===== config.mk =====
export PLATFORM = asap7
export DESIGN_NAME = comet_ii_mem_arbiter
export DESIGN_NICKNAME = d
export VERILOG_FILES = /design/src/rtl/comet_ii_pkg.sv /design/src/rtl/comet_ii_rr_pick.sv /design/src/rtl/comet_ii_mem_arbiter.sv
export SDC_FILE = /design/constraint.sdc
export NUM_CORES = 1
export LEC_CHECK = 0
export BUFFER_PORTS_ARGS = -buffer_cell BUFx2_ASAP7_75t_R
export CAP_MARGIN = 20
export CORE_AREA = 1 1 8 8.2
export CORNER = TC
export CTS_BUF_LIST = BUFx2_ASAP7_75t_R
export DETAILED_ROUTE_END_ITERATION = 7
export DIE_AREA = 0 0 9 9.2
export PLACE_DENSITY = 0.88
export SLEW_MARGIN = 25
export SYNTH_ARGS = -nofsm -noshare
export SYNTH_HDL_FRONTEND = slang
export SYNTH_SLANG_ARGS = --single-unit

===== constraint.sdc =====
# times in ps, capacitances in fF
create_clock -name mclk -period 370 [get_ports mclk]
set_input_delay 92.5 -clock mclk [delete_from_list [all_inputs] [get_ports mclk]]
set_output_delay 92.5 -clock mclk [all_outputs]
set_load 5 [all_outputs]

===== src/rtl/comet_ii_pkg.sv =====
// Shared types and constants for the COMET II memory arbiter slice.
package comet_ii_pkg;
  localparam int unsigned WORD_W = 16;

  typedef enum logic [1:0] {IDLE, RD_WAIT, WR} arb_state_t;
  typedef enum logic {OWN_CPU, OWN_HOST} owner_t;
endpackage


===== src/rtl/comet_ii_rr_pick.sv =====
// Two-way round-robin winner select with a bounded host lock override.
module comet_ii_rr_pick
  import comet_ii_pkg::*;
(
  input  logic   cpu_req,
  input  logic   host_req,
  input  logic   host_lock,
  input  owner_t last_owner,
  input  logic   lock_expired,
  output owner_t winner
);

  always_comb begin
    winner = OWN_CPU;
    if (cpu_req && !host_req) begin
      winner = OWN_CPU;
    end else if (host_req && !cpu_req) begin
      winner = OWN_HOST;
    end else if (host_lock && (last_owner == OWN_HOST) && !lock_expired) begin
      winner = OWN_HOST;
    end else begin
      winner = (last_owner == OWN_HOST) ? OWN_CPU : OWN_HOST;
    end
  end

endmodule


===== src/rtl/comet_ii_mem_arbiter.sv =====
// Single-port main memory arbiter between the CPU controller and the host loader.
module comet_ii_mem_arbiter
  import comet_ii_pkg::*;
#(
  parameter int unsigned MEM_LAT  = 1,
  parameter int unsigned LOCK_MAX = 8
) (
  input  logic              mclk,
  input  logic              rst,
  input  logic              cpu_req,
  input  logic              cpu_we,
  input  logic [WORD_W-1:0] cpu_adr,
  input  logic [WORD_W-1:0] cpu_wdata,
  output logic              cpu_gnt,
  output logic              cpu_rvalid,
  output logic [WORD_W-1:0] cpu_rdata,
  input  logic              host_req,
  input  logic              host_we,
  input  logic [WORD_W-1:0] host_adr,
  input  logic [WORD_W-1:0] host_wdata,
  input  logic              host_lock,
  output logic              host_gnt,
  output logic              host_rvalid,
  output logic [WORD_W-1:0] host_rdata,
  output logic              mem_en,
  output logic              mem_we,
  output logic [WORD_W-1:0] mem_adr,
  output logic [WORD_W-1:0] mem_wdata,
  input  logic [WORD_W-1:0] mem_rdata,
  output logic              cpu_stall
);

  localparam int unsigned LCW = $clog2(LOCK_MAX + 1);

  arb_state_t     state, state_nxt;
  logic [1:0]     lat_cnt;
  owner_t         rd_owner, last_owner, winner;
  logic [LCW-1:0] lock_cnt;
  logic           rd_done, grant_ok, gnt, lock_expired;

  assign rd_done      = (state == RD_WAIT) && (lat_cnt == 2'd0);
  // Grants are combinational from the requests, so gate them with reset to
  // keep every output at its reset value while reset is held.
  assign grant_ok     = rst && ((state == IDLE) || rd_done);
  assign gnt          = grant_ok && (cpu_req || host_req);
  assign lock_expired = (lock_cnt >= LCW'(LOCK_MAX));

  comet_ii_rr_pick u_pick (
    .cpu_req      (cpu_req),
    .host_req     (host_req),
    .host_lock    (host_lock),
    .last_owner   (last_owner),
    .lock_expired (lock_expired),
    .winner       (winner)
  );

  always_comb begin
    state_nxt = state;
    cpu_gnt   = 1'b0;
    host_gnt  = 1'b0;
    mem_en    = 1'b0;
    mem_we    = 1'b0;
    mem_adr   = '0;
    mem_wdata = '0;
    case (state)
      IDLE:    state_nxt = IDLE;
      RD_WAIT: state_nxt = (lat_cnt == 2'd0) ? IDLE : RD_WAIT;
      WR:      state_nxt = IDLE;
      default: state_nxt = IDLE;
    endcase
    if (gnt) begin
      mem_en = 1'b1;
      if (winner == OWN_CPU) begin
        cpu_gnt   = 1'b1;
        mem_we    = cpu_we;
        mem_adr   = cpu_adr;
        mem_wdata = cpu_wdata;
      end else begin
        host_gnt  = 1'b1;
        mem_we    = host_we;
        mem_adr   = host_adr;
        mem_wdata = host_wdata;
      end
      state_nxt = mem_we ? WR : RD_WAIT;
    end
  end

  always_ff @(posedge mclk or negedge rst) begin
    if (!rst) begin
      state      <= IDLE;
      lat_cnt    <= '0;
      rd_owner   <= OWN_CPU;
      last_owner <= OWN_HOST;
      lock_cnt   <= '0;
    end else begin
      state <= state_nxt;
      if (gnt && !mem_we) begin
        lat_cnt  <= 2'(MEM_LAT - 1);
        rd_owner <= winner;
      end else if ((state == RD_WAIT) && (lat_cnt != 2'd0)) begin
        lat_cnt <= lat_cnt - 2'd1;
      end
      if (gnt) begin
        last_owner <= winner;
      end
      if (!host_lock || cpu_gnt) begin
        lock_cnt <= '0;
      end else if (host_gnt && cpu_req && !lock_expired) begin
        lock_cnt <= lock_cnt + LCW'(1);
      end
    end
  end

  assign cpu_rvalid  = rd_done && (rd_owner == OWN_CPU);
  assign host_rvalid = rd_done && (rd_owner == OWN_HOST);
  assign cpu_rdata   = cpu_rvalid  ? mem_rdata : '0;
  assign host_rdata  = host_rvalid ? mem_rdata : '0;
  assign cpu_stall   = rst && cpu_req && !cpu_gnt;

endmodule


### Yosys cells after proc, flatten, opt, wreduce, memory -nomap -nowiden

Index checks and enable logic that the tools add are counted.

| word-level totals | value |
|---|---|
| register bits after elaboration | 10 |
| input bits | 87 |
| output and inout port bits | 71 |

| operators by class | value |
|---|---|
| bitwise logic cells | 1 |
| reductions and logical operators | 29 |
| equal/unequal tests | 1 |
| $lt $le $gt $ge | 1 |
| $add $sub $neg | 2 |
| mux-type cells | 26 |

Operator list:

| kind | count |
|---|---|
| two-way mux 16 bit | 6 |
| logical AND 1 bit | 15 |
| two-way mux 1 bit | 14 |
| two-way mux 2 bit | 4 |
| two-way mux 4 bit | 2 |
| zero test 1 bit | 6 |
| nonzero test 2 bit | 3 |
| adder 4 x 1 -> 4 bit (second input constant) | 1 |
| greater-or-equal comparator 4 bit (second input constant) | 1 |
| zero test 2 bit | 2 |
| logical OR 1 bit | 3 |
| == test 2 x 1 -> 1 bit (second input constant) | 1 |
| subtractor 2 x 1 -> 2 bit (second input constant) | 1 |
| inverter 1 bit | 1 |

### Longest topological paths before layout

Gate-level depths: netlist (run 1).

| depth | value |
|---|---|
| depth after elaboration | 12 |
| gate-level depth with buffers | 5 |

### Modules after synthesis

From an unflattened synthesis (run 1), not the netlist that was laid out.

| second synthesis, totals | value |
|---|---|
| cells, all modules | 140 |
| area, all modules | 17.102 um2 |

By module, submodules not included:

| module | area an instance (um2) | sequential area each (um2) | instances | cells each |
|---|---|---|---|---|
| comet_ii_mem_arbiter | 16.752 | 3.791 | 1 | 136 |
| comet_ii_rr_pick | 0.350 | 0.000 | 1 | 4 |

### Worst setup path before layout (run 1)

No wires, ideal clock.

| timing | value |
|---|---|
| kind | input to output |
| from | input cpu_req |
| to | output mem_we |
| cell stages on the path | 5 |
| buffers on the path | 1 |
| path slack | 32.7 ps |
| arrival time | 244.8 ps |
| cells stage by stage | BUFx3 > OA211x2 > NAND2x1 > INVx2 > AND2x2 |

| on the way | value |
|---|---|
| longest elaborated chain between the ends | 7 |

Ends and longest elaborated chain:

| element | RTL line | text |
|---|---|---|
| start: declaration | comet_ii_mem_arbiter.sv:10 | `input logic cpu_req,` |
| zero test 1 bit | comet_ii_rr_pick.sv:17 | `end else if (host_req && !cpu_req) begin` |
| logical AND 1 bit | comet_ii_rr_pick.sv:17 |  |
| two-way mux 1 bit | comet_ii_rr_pick.sv:17 |  |
| two-way mux 1 bit | comet_ii_rr_pick.sv:15 | `if (cpu_req && !host_req) begin` |
| two-way mux 1 bit | comet_ii_mem_arbiter.sv:73 | `if (winner == OWN_CPU) begin` |
| two-way mux 1 bit | comet_ii_mem_arbiter.sv:71 | `if (gnt) begin` |
| two-way mux 1 bit * | comet_ii_mem_arbiter.sv:71 |  |
| end: declaration | comet_ii_mem_arbiter.sv:26 | `output logic mem_we,` |

Mark *: on every way between the ends. The rest lies on a longest branch, timed or not. The select of a mux whose other input is x is not followed.

### Final worst setup path (run 1)

| timing | value |
|---|---|
| from | register lat_cnt[1] |
| to | output cpu_stall |

| on the way | value |
|---|---|
| longest elaborated chain between the ends | 8 |

Ends and longest elaborated chain:

| element | RTL line | text |
|---|---|---|
| start: declaration | comet_ii_mem_arbiter.sv:36 | `logic [1:0] lat_cnt;` |
| start signal: assignment | comet_ii_mem_arbiter.sv:98 | `lat_cnt <= 2'(MEM_LAT - 1);` |
| start signal: assignment | comet_ii_mem_arbiter.sv:101 | `lat_cnt <= lat_cnt - 2'd1;` |
| zero test 2 bit | comet_ii_mem_arbiter.sv:41 | `assign rd_done = (state == RD_WAIT) && (lat_cnt == 2'd0);` |
| logical AND 1 bit | comet_ii_mem_arbiter.sv:41 |  |
| logical OR 1 bit | comet_ii_mem_arbiter.sv:44 | `assign grant_ok = rst && ((state == IDLE) \|\| rd_done);` |
| logical AND 1 bit | comet_ii_mem_arbiter.sv:44 |  |
| logical AND 1 bit | comet_ii_mem_arbiter.sv:45 | `assign gnt = grant_ok && (cpu_req \|\| host_req);` |
| two-way mux 1 bit | comet_ii_mem_arbiter.sv:71 |  |
| zero test 1 bit | comet_ii_mem_arbiter.sv:118 | `assign cpu_stall = rst && cpu_req && !cpu_gnt;` |
| logical AND 1 bit | comet_ii_mem_arbiter.sv:118 |  |
| end: declaration | comet_ii_mem_arbiter.sv:30 | `output logic cpu_stall` |

No other way between the ends.

==> results of run 1 <==
routing by layer:
metal | share of wire (%) | vias to the layer above
M3 | 47 | 262
M1 | - | 905
M2 | 28 | 1193
M7 | 0 | -
M4 | 16 | 100
M6 | 0 | 0
M5 | 8.9 | 0
power groups by stage:
| stage | sequential [mW] | combinational, mW | clock (mW) |
|---|---|---|---|
| final | 0.0238 | 0.102 | 0.0191 |
| after CTS | 0.0240 | 0.0920 | 0.0191 |
| after detailed placement | 0.0250 | 0.0898 | 0 |
| after global routing | 0.0239 | 0.105 | 0.0202 |
| after global placement | 0.0249 | 0.0889 | 0 |
| after floorplan | 0.0247 | 0.0550 | 0 |
registers in the layout, summed over array words and instances, names as in the netlist:
name	count
lock_cnt	4
lat_cnt	2
rd_owner	1
last_owner	1
state	2
cells by family after synthesis:
group	synth area share, %
DFF	22.7
adders and majority gates	0.787
buffers and inverters	10.2
AOI/OAI and AO/OA	36.8
other	0.262
xor gates and xnor gates	0.962
and+or+nand+nor	28.2
stage by stage:
stage	setup slack (ps)	area (sq um)	hold slack (ps)	setup TNS, ps
floorplan	32.7	17.1	64.3	0
global placement	7.45	30.1	66.3	0
detailed placement	4.09	30.1	67.4	0
CTS	-2.68	30.7	62.1	-2.68
global route	-9.61	32.5	61.3	-40.7
finish	-2.68	32.5	62.7	-2.68
path summary, 6_finish.rpt:
check	start	to	slack (ps)	depth (start not counted)
worst max-delay path	lat_cnt[1]	cpu_stall	-3	6
worst min-delay path	rst	state[1]	63	2
worst max register to register	lat_cnt[1]	lock_cnt[1]	111	6
worst min register to register	lock_cnt[2]	lock_cnt[2]	81	3
max in group asynchronous	rst	last_owner	283	2
min in group mclk	cpu_we	rd_owner	74	3
layout by cell type, fill, tap and decap left out:
cell type    synthesis  final
NOR2x1               2      1
MAJx2                1      1
BUFx3                4     57
NAND2x1              2      2
INVx1               10      9
AO22x1               1      1
AO21x1               4      4
BUFx12f              0      1
AO21x2               1      1
BUFx6f               3      6
AND4x1               3      3
DFFASRHQNx1         10     10
AO32x1              32     32
OR4x1                1      1
NAND3x1              1      1
NAND2x2              1      1
OAI21x1              5      5
OA211x2              6      6
OR3x1                1      1
AND3x1               4      4
OA21x2               3      3
TIEHIx1              1     10
AND2x2              34     34
NOR2x2               0      1
AND4x2               2      4
AOI21x1              2      2
BUFx2                5    119
XNOR2x2              1      1
INVx2                2      3
what timing repair did:
action	in CTS	in global routing
setup buffers	3	6
endpoints found under the hold margin	0	0
pin swaps	2	11
gates resized for setup	3	52
setup endpoints to repair	66	66
gates cloned	0	4
cell type report:
cell class	instances	area [sq um]	area share [%]
Sequential cell	10	3.79	11.6
Multi-Input combinational cell	109	11.4	35.1
Tap cell	52	1.52	4.66
Tie cell	10	0.437	1.34
Clock buffer	3	0.219	0.672
Inverter	12	0.569	1.75
Timing Repair Buffer	180	14.6	44.8
==> results.md, run 1 <==
- Initial DRC Count: 63
- Crit path max-delay family: compound AO/OA/AOI/OAI gates
- WL per Instance: 1.98 um
- Final nets: 413
- Pint: 0.0793 mW
- Final min period: 373 ps
- Worst min-delay path category: in2async
- Top-area cell type share of the netlist area: between 20% and 30%
- RePlAce Congestion: roughly 0.54
- Synth Flop Type: DFFASRHQNx1
- Slew @ Worst Pin: slightly below 60 ps
- Clk slew on worst S/H paths: 20 ps
- Vias in the first global route: about 2200
- Hold Vio Cnt, Final: 0
- Leak Pwr: 33.9 nW
- Clock Power Share: 13.2%
- Worst VDD drop: 0.000838 V
- Top cells by count, synth: AND2x2 (34), AO32x1 (32), DFFASRHQNx1 (10), INVx1 (10), OA211x2 (6)
- DRC viols: 0
- CP required: 278 ps
- Core Util, Final: between 60% and 70%
- Total chip power: 0.145 mW
- GRT M2 Usage: 18.3%
- Crit-path max FO: 13
- Post-Route WL: 743 um
- Power per cell area: 4450 nW/um^2
- Initial Utilization: 34.1%
- Detail Route M3 WL: approximately 350 um
- Share of layout cells above drive strength 1: between 70% and 80%
- Clock Path Buffers: 2
- DP Cell Count: 360
- # rows: 26
- Post-DP HPWL: between 500 and 600 um
- Sequential fraction of design power: roughly 17%
- First-pass GRT wire length: a little over 1000 um
- Combinational share of power: 70.4%
- Relative slew slack: 81.6%
- M2 wire length: roughly 210 um
- Sequential fraction of the synthesis area: between 20% and 30%
- Most frequent cell after synthesis: AND2x2
- Finished Layout Cells: 376
- M3 GRT Util: between 10% and 20%
- Cell taking the most area after synthesis: DFFASRHQNx1
- CTS tree: built
- Global Route Usage Sum: 9.65%
- Worst path cell trace: AO21x2 > OA211x2 > BUFx12f > NAND2x2 > AND3x1 > BUFx3
- Number of port buffers: 157
- P_sw: between 0.06 and 0.07 mW
- Number of vias per cell: 6.54
- Synth Warn #: 1
- Worst Setup Path Type: reg2out
- Skew final: 2.81 ps
- I/O Pins: around 160
- Synth area leaders: DFFASRHQNx1 (23%), AO32x1 (22%), AND2x2 (18%)
- 1st-pass router iterations: 4
- Die height: roughly 9 um
- Die ar.: between 80 and 90 sq um
- CTS Hold Bufs: 0
- Largest net degree at the start of global routing: 39
- Synth cell types: 27
- Num CTS Buffers: 3
- Critical-path top delay cell: DFFASRHQNx1
- Core area: 48.9 sq um
- Die Wd: around 9 um
- H-tree depth: 1
- Skew-Pair Late Insertion Delay: 40 ps
- Diode count: 0
- Area growth, synth to finish: 95.1%
- FMAX: 2.68 GHz
- GRT overflow: 0
- Vias: between 2000 and 2500
- Cell count after synthesis: approximately 140
- CP Capture Type: primary output
- Status: complete, but fails checks
- WL M4: between 100 and 150 um
- Clock Sinks: 10
- Root Driver: BUFx2
- Register bit total from synthesis: 10
- Slew Limit Fails: 0
- Fin crit share: 101%
- Post-synthesis async set-or-reset flop share: 100%
- Setup violation total in the final timing report: 1
- RSZ-0062 raised after global routing: yes
- Remaining antenna violation count: 0
- Syn avg cell area: 0.117 sq um
- CP max stage delay: 64 ps
- Switch share: 45.2%
- Mapped cell area: around 17 sq um
- Startpoint Class: flop
- Critical Path AT: 280 ps
- Fillcell total: 277
- Crit path buf inv count: 2
- PnR worst setup slack: -2.68 ps
- Max-cap violations: 0
- Failing checks: negative setup slack
- GRT busiest layer: M3
- Routing usage on M4: 4.39%
Power figures use the tool's default switching activity.
==> inputs of run 2 (changes only) <==
--- a/config.mk
+++ b/config.mk
@@ -12,7 +12,8 @@
 export CTS_BUF_LIST = BUFx2_ASAP7_75t_R
 export DETAILED_ROUTE_END_ITERATION = 7
 export DIE_AREA = 0 0 9 9.2
-export PLACE_DENSITY = 0.88
+export MAX_ROUTING_LAYER = M5
+export PLACE_DENSITY = 0.81
 export SLEW_MARGIN = 25
 export SYNTH_ARGS = -nofsm -noshare
 export SYNTH_HDL_FRONTEND = slang
==> run 2 against run 1 <==
The run now ends clean; die area did not move; design area shrank 2.8%; global-route usage grew 2.9 points; combinational power shrank 6%; worst setup slack improved by 3.5 ps; sequential cell count unchanged; clock power increased by 7%; critical path depth decreased by 1; maximum frequency rose by 0.94%; highest routed layer unchanged.
==> results.md, run 2 (synthesis results as in run 1) <==
- Largest net degree at the start of global routing: 36 (-7.7%)
- # rows: 26 (unchanged)
- Worst Setup Path Type: reg2out
- Fillcell total: 300 (+8.3%)
- Remaining antenna violation count: 0 (unchanged)
- I/O Pins: 158 (unchanged)
- Max reg flops: 4 (unchanged)
- Core area: 48.9 sq um (unchanged)
- Post-Route WL: 719 um (-3.2%)
- Clock Path Buffers: 2 (unchanged)
- Clk slew on worst S/H paths: 21 ps (about the same)
- Setup tns final: 0 ps (+2.68 ps)
- Crit-path max FO: 12 (-1)
- Hold_ws: 61.5 ps (-1.18 ps)
- Final nets: 406 (-1.7%)
- Area growth, synth to finish: 89.6%
- Die height: 9.20 um (unchanged)
- Largest regs: lock_cnt: 4 flops, lat_cnt: 2 flops, state: 2 flops
- CTS tree: built
- GRT overflow: 0 (unchanged)
- R2R depth: 5 (-1)
- Global Route Usage Sum: 12.6% (+2.9 points)
- Commonest non-fill, non-tap cell in the layout: BUFx2
- Placement Cell Area: 30.1 sq um (unchanged)
- Num CTS Buffers: 3 (unchanged)
- Root Driver: BUFx2
- Slew @ Worst Pin: 58.3 ps (-0.501 ps)
- Clock Sinks: 10 (unchanged)
- First-pass GRT wire length: 1030 um (-0.39%)
- Hold Vio Cnt, Final: 0 (unchanged)
- Initial DRC Count: 50 (-21%)
- Vias in the first global route: 2140 (-4.8%)
- Final min period: 369 ps (-3.46 ps)
- FMAX: 2.71 GHz (+0.94%)
- Final instance area: 31.6 sq um (-2.8%)
- WL per Instance: 1.94 um (-1.7%)
- Setup violation total in the final timing report: 0 (-1)
- Number of port buffers: 157 (unchanged)
- DRC viols: 0 (unchanged)
- Critical Path AT: 277 ps (-3 ps)
- RePlAce Congestion: 0.593 (+8.9%)
- CTS Hold Bufs: 0 (unchanged)
- RSZ-0062 raised after global routing: yes
- Vias: 2464 (+0.16%)
- Startpoint Class: flop
- H-tree depth: 1 (unchanged)
- Power per cell area: 4460 nW/um^2 (+0.21%)
- Status: complete, no violations
- Relative slew slack: 81.8% (+0.16 points)
- Number of vias per cell: 6.66 (+1.8%)
- Worst min-delay path category: in2async
- Leak Pwr: 31.7 nW (-6.3%)
- Initial Utilization: 34.1% (unchanged)
- Worst VDD drop: 0.000838 V (about the same)
- Most frequent cells in the layout: BUFx2 (127), BUFx3 (44), AND2x2 (34)
- Skew final: 3.04 ps (+0.226 ps)
- Core Util, Final: 64.7% (-1.9 points)
- 1st-pass router iterations: 4 (unchanged)
- Max-cap violations: 0 (unchanged)
- Skew-Pair Late Insertion Delay: 40 ps (about the same)
- Post-place setup slack: 7.95 ps (+3.86 ps)
- Share of layout cells above drive strength 1: 72.6% (-0.82 points)
- Fin crit share: 99.8% (-0.94 points)
- PnR worst setup slack: 0.783 ps (+3.46 ps)
- CP required: 278 ps (about the same)
- Post-DP HPWL: 586 um (+1.7%)
- Diode count: 0 (unchanged)
- CP Capture Type: primary output
- Die ar.: 82.8 sq um (unchanged)
- Die Wd: 9 um (unchanged)
- Slew Limit Fails: 0 (unchanged)
- Reg with most FFs: lock_cnt
==> run 2: changes by cell type in the layout (fill, tap and decap cells not counted) <==
cell     change
BUFx3       -13
BUFx2        +8
AND4x1       +1
AND4x2       -1
BUFx12f      -1
BUFx6f       -1
INVx2        +1
==> run 2: final cells by class <==
| class | instances | area, sq um | area share (%) |
|---|---|---|---|
| clock buffers | 3 | 0.219 | 0.692 |
| clock inverters | 1 | 0.0583 | 0.184 |
| inverters | 12 | 0.569 | 1.80 |
| multi-input cells | 109 | 11.4 | 36.1 |
| flip-flops and latches | 10 | 3.79 | 12.0 |
| well taps | 52 | 1.52 | 4.79 |
| tie cells | 10 | 0.437 | 1.38 |
| repair buffers | 173 | 13.6 | 43.1 |
==> run 2: path summary, 6_finish.rpt <==
kind	slack [ps]	endpoint	start
worst max-delay path	0.8	mem_wdata[2]	state[0]
worst min-delay path	62	lat_cnt[0]	rst
worst max register to register	126	lock_cnt[3]	state[0]
worst min register to register	66	last_owner	last_owner
max in group asynchronous	279	last_owner	rst
min in group mclk	66	last_owner	last_owner
==> run 2: critical path: stages (launching register included) <==
cell	delay [ps]
DFFASRHQNx1	64
AO21x2	35
OA211x2	52
BUFx6f	28
AO32x1	32
BUFx3	24
==> run 2: timing repair <==
item	CTS	global route
resized for setup	32	8
setup endpoints to repair	65	65
pin swaps	14	7
setup buffers	2	1
gates cloned	1	2
==> run 2: power by group <==
part	switching [mW]	internal, mW
combinational	0.0514	0.0448
clock	0.0114	0.00897
sequential	0.00186	0.0225
==> run 2: per-layer routing <==
| layer | GRT usage, % | up-vias | wire length [um] |
|---|---|---|---|
| M1 | - | 892 | - |
| M2 | 20.8 | 1211 | 226 |
| M3 | 17.1 | 266 | 302 |
| M4 | 3.21 | 95 | 109 |
| M5 | 6.81 | 0 | 80 |
| M6 | - | 0 | 0 |
| M7 | - | - | 0 |
==> run 2: through the flow <==
stage | power [mW] | std cells
finish | 0.141 | 370
global route | 0.146 | 370
CTS | 0.140 | 367
detailed placement | 0.114 | 360
global placement | 0.114 | 360
floorplan | 0.0797 | 151
==> inputs of run 3 (changes only) <==
--- a/config.mk
+++ b/config.mk
@@ -7,11 +7,11 @@
 export LEC_CHECK = 0
 export BUFFER_PORTS_ARGS = -buffer_cell BUFx2_ASAP7_75t_R
 export CAP_MARGIN = 20
-export CORE_AREA = 1 1 8 8.2
+export CORE_AREA = 1 1 10.8 6.2
 export CORNER = TC
 export CTS_BUF_LIST = BUFx2_ASAP7_75t_R
 export DETAILED_ROUTE_END_ITERATION = 7
-export DIE_AREA = 0 0 9 9.2
+export DIE_AREA = 0 0 11.8 7.2
 export MAX_ROUTING_LAYER = M5
 export PLACE_DENSITY = 0.81
 export SLEW_MARGIN = 25
==> run 3 against run 2 <==
The run now ends with negative setup slack unresolved; die area up 2.6%; clock power up 3%; hold slack got worse by 4.7 ps; critical path depth unchanged; design area decreased by 1.2%; sequential power about the same; register-to-register slack improved by 5 ps; first-iteration DRC count up 12%; maximum frequency is 1.3% lower; via count is 0.41% lower; total power grew 0.50%; routed wire length grew 7.4%.
==> results.md, run 3 (synthesis results as in run 1) <==
- Slew @ Worst Pin: 69.4 ps (+11.0 ps)
- CP Capture Type: primary output
- GRT overflow: 0 (unchanged)
- Post-DP HPWL: 614 um (+4.7%)
- Area growth, synth to finish: 87.2%
- Critical Path Stages: 5 (unchanged)
- DRC viols: 0 (unchanged)
- Die ar.: 85.0 sq um (+2.6%)
- Final instance area: 31.2 sq um (-1.2%)
- Num CTS Buffers: 3 (unchanged)
- CP required: 278 ps (about the same)
- PnR worst setup slack: -3.92 ps (-4.71 ps)
- Start of the worst register-to-register path: state[1]
- Hold Vio Cnt, Final: 0 (unchanged)
- Worst path cell trace: AO21x2 > OA211x2 > BUFx6f > AO32x1 > BUFx3
- Initial Utilization: 35.1% (+1.0 points)
- Vias: 2454 (-0.41%)
- Most frequent cells in the layout: BUFx2 (134), BUFx3 (40), AND2x2 (34)
- Largest regs: lock_cnt: 4 flops, lat_cnt: 2 flops, state: 2 flops
- # rows: 18 (-31%)
- Clock Sinks: 10 (unchanged)
- Max-cap violations: 0 (unchanged)
- Setup tns final: -26.8 ps (-26.8 ps)
- Critical-path top delay cell: DFFASRHQNx1
- 1st-pass router iterations: 4 (unchanged)
- Global Route Usage Sum: 13.3% (+0.67 points)
- R2R setup slack: 132 ps (+5 ps)
- Core Util, Final: 65.7% (+1.1 points)
- Skew final: 4.29 ps (+1.25 ps)
- Power per cell area: 4530 nW/um^2 (+1.8%)
- RePlAce Congestion: 0.607 (+2.3%)
- H-tree depth: 1 (unchanged)
- Final min period: 374 ps (+4.71 ps)
- Relative slew slack: 78.3% (-3.4 points)
- Status: complete, but fails checks
- Crit path capture: mem_adr[11]
- Crit path buf inv count: 2 (unchanged)
- Clock Path Buffers: 2 (unchanged)
- Number of vias per cell: 6.87 (+3.2%)
- First-pass GRT wire length: 1120 um (+8.5%)
- Worst Setup Path Type: reg2out
- Fin crit share: 101% (+1.3 points)
- I/O Pins: 158 (unchanged)
- Die height: 7.20 um (-22%)
- R2R depth: 5 (unchanged)
- Reg with most FFs: lock_cnt
- Max reg flops: 4 (unchanged)
- Diode count: 0 (unchanged)
- Slew Limit Fails: 0 (unchanged)
- Clk slew on worst S/H paths: 24 ps (+2 ps)
- CTS tree: built
- Crit path max-delay family: compound AO/OA/AOI/OAI gates
- Commonest non-fill, non-tap cell in the layout: BUFx2
- WL per Instance: 2.16 um (+11%)
- FMAX: 2.67 GHz (-1.3%)
- Hold_ws: 56.8 ps (-4.70 ps)
- Skew-Pair Late Insertion Delay: 41 ps (about the same)
- Crit path from: lat_cnt[1]
- Worst min-delay path category: in2async
- Worst VDD drop: 0.00167 V (+99%)
- Crit-path max FO: 7 (-5)
- Placement Cell Area: 29.5 sq um (-2.0%)
- Number of port buffers: 157 (unchanged)
- Setup violation total in the final timing report: 9 (+9)
- Core area: 47.5 sq um (-2.9%)
- Die Wd: 11.8 um (+31%)
- RSZ-0062 raised after global routing: yes
- Post-Route WL: 772 um (+7.4%)
- CP max stage delay: 65 ps (about the same)
- Largest net degree at the start of global routing: 30 (-17%)
- Critical Path AT: 281 ps (+5 ps)
- Leak Pwr: 31.6 nW (-0.47%)
- Share of layout cells above drive strength 1: 72.3% (-0.37 points)
- Initial DRC Count: 56 (+12%)
- Vias in the first global route: 2440 (+14%)
- Root Driver: BUFx2
- Failing checks: negative setup slack
- Remaining antenna violation count: 0 (unchanged)
- Crit Reg-Reg Endpoint: lock_cnt[3]
- Final nets: 409 (+0.74%)
- Startpoint Class: flop
-- run 3: cell count changes in the layout (fill, tap and decap cells not counted) --
cell    before  now
BUFx6f       5    3
BUFx2      127  134
INVx2        4    3
AND4x2       3    4
AND4x1       4    5
BUFx3       44   40
INVx1        9   10
-- run 3: routing by layer --
layer  up-vias  global-route usage [%]  wire length [um]
M7           -                       -                 0
M6           0                       -                 0
M5           0                    10.3               141
M4         141                    2.29                86
M3         271                    19.2               329
M2        1138                    19.0               214
M1         904                       -                 -
-- run 3: power by group --
| group | switching [mW] | internal, mW |
|---|---|---|
| registers | 0.00199 | 0.0225 |
| clock network | 0.0122 | 0.00898 |
| logic | 0.0520 | 0.0440 |
-- run 3: area by class of cell --
class                      instances  area, sq um
tie                               10        0.437
inverter                          12        0.554
clock inverter                     1       0.0583
tap                               36         1.05
timing repair buffer             174         13.5
clock buffer                       3        0.219
sequential                        10         3.79
multi-input combinational        111         11.6
fill                             273         16.3
-- run 3: worst min-delay path by stage --
stage	startpoint	to	depth (start not counted)
2_1_floorplan	last_owner	last_owner	1
3_3_place_gp	last_owner	last_owner	1
3_5_place_dp	last_owner	last_owner	1
4_1_cts	rst	rd_owner	2
5_1_grt	rst	rd_owner	2
6_report	rst	rd_owner	2
-- run 3: stage by stage --
step	power, mW	worst slack (ps)	cells
2_1_floorplan	0.0797	32.7	151
4_1_cts	0.139	-4.04	353
3_3_place_gp	0.113	3.90	343
6_report	0.142	-3.92	357
3_5_place_dp	0.114	1.98	343
5_1_grt	0.146	-10.6	357
-- run 3: repair_timing --
| item | CTS | global route |
|---|---|---|
| setup buffers | 2 | 2 |
| resized for setup | 19 | 14 |
| hold buffers | 0 | 0 |
| pin swaps | 4 | 4 |
| cloned | 4 | 2 |
| endpoints found under the setup margin | 65 | 55 |
-- run 3: worst reg2reg max path, stage by stage, from the launching register on --
cell and delay [ps]:
DFFASRHQNx1 70, AND3x1 34, OA211x2 32, BUFx6f 26, AND4x1 36, OA211x2 27
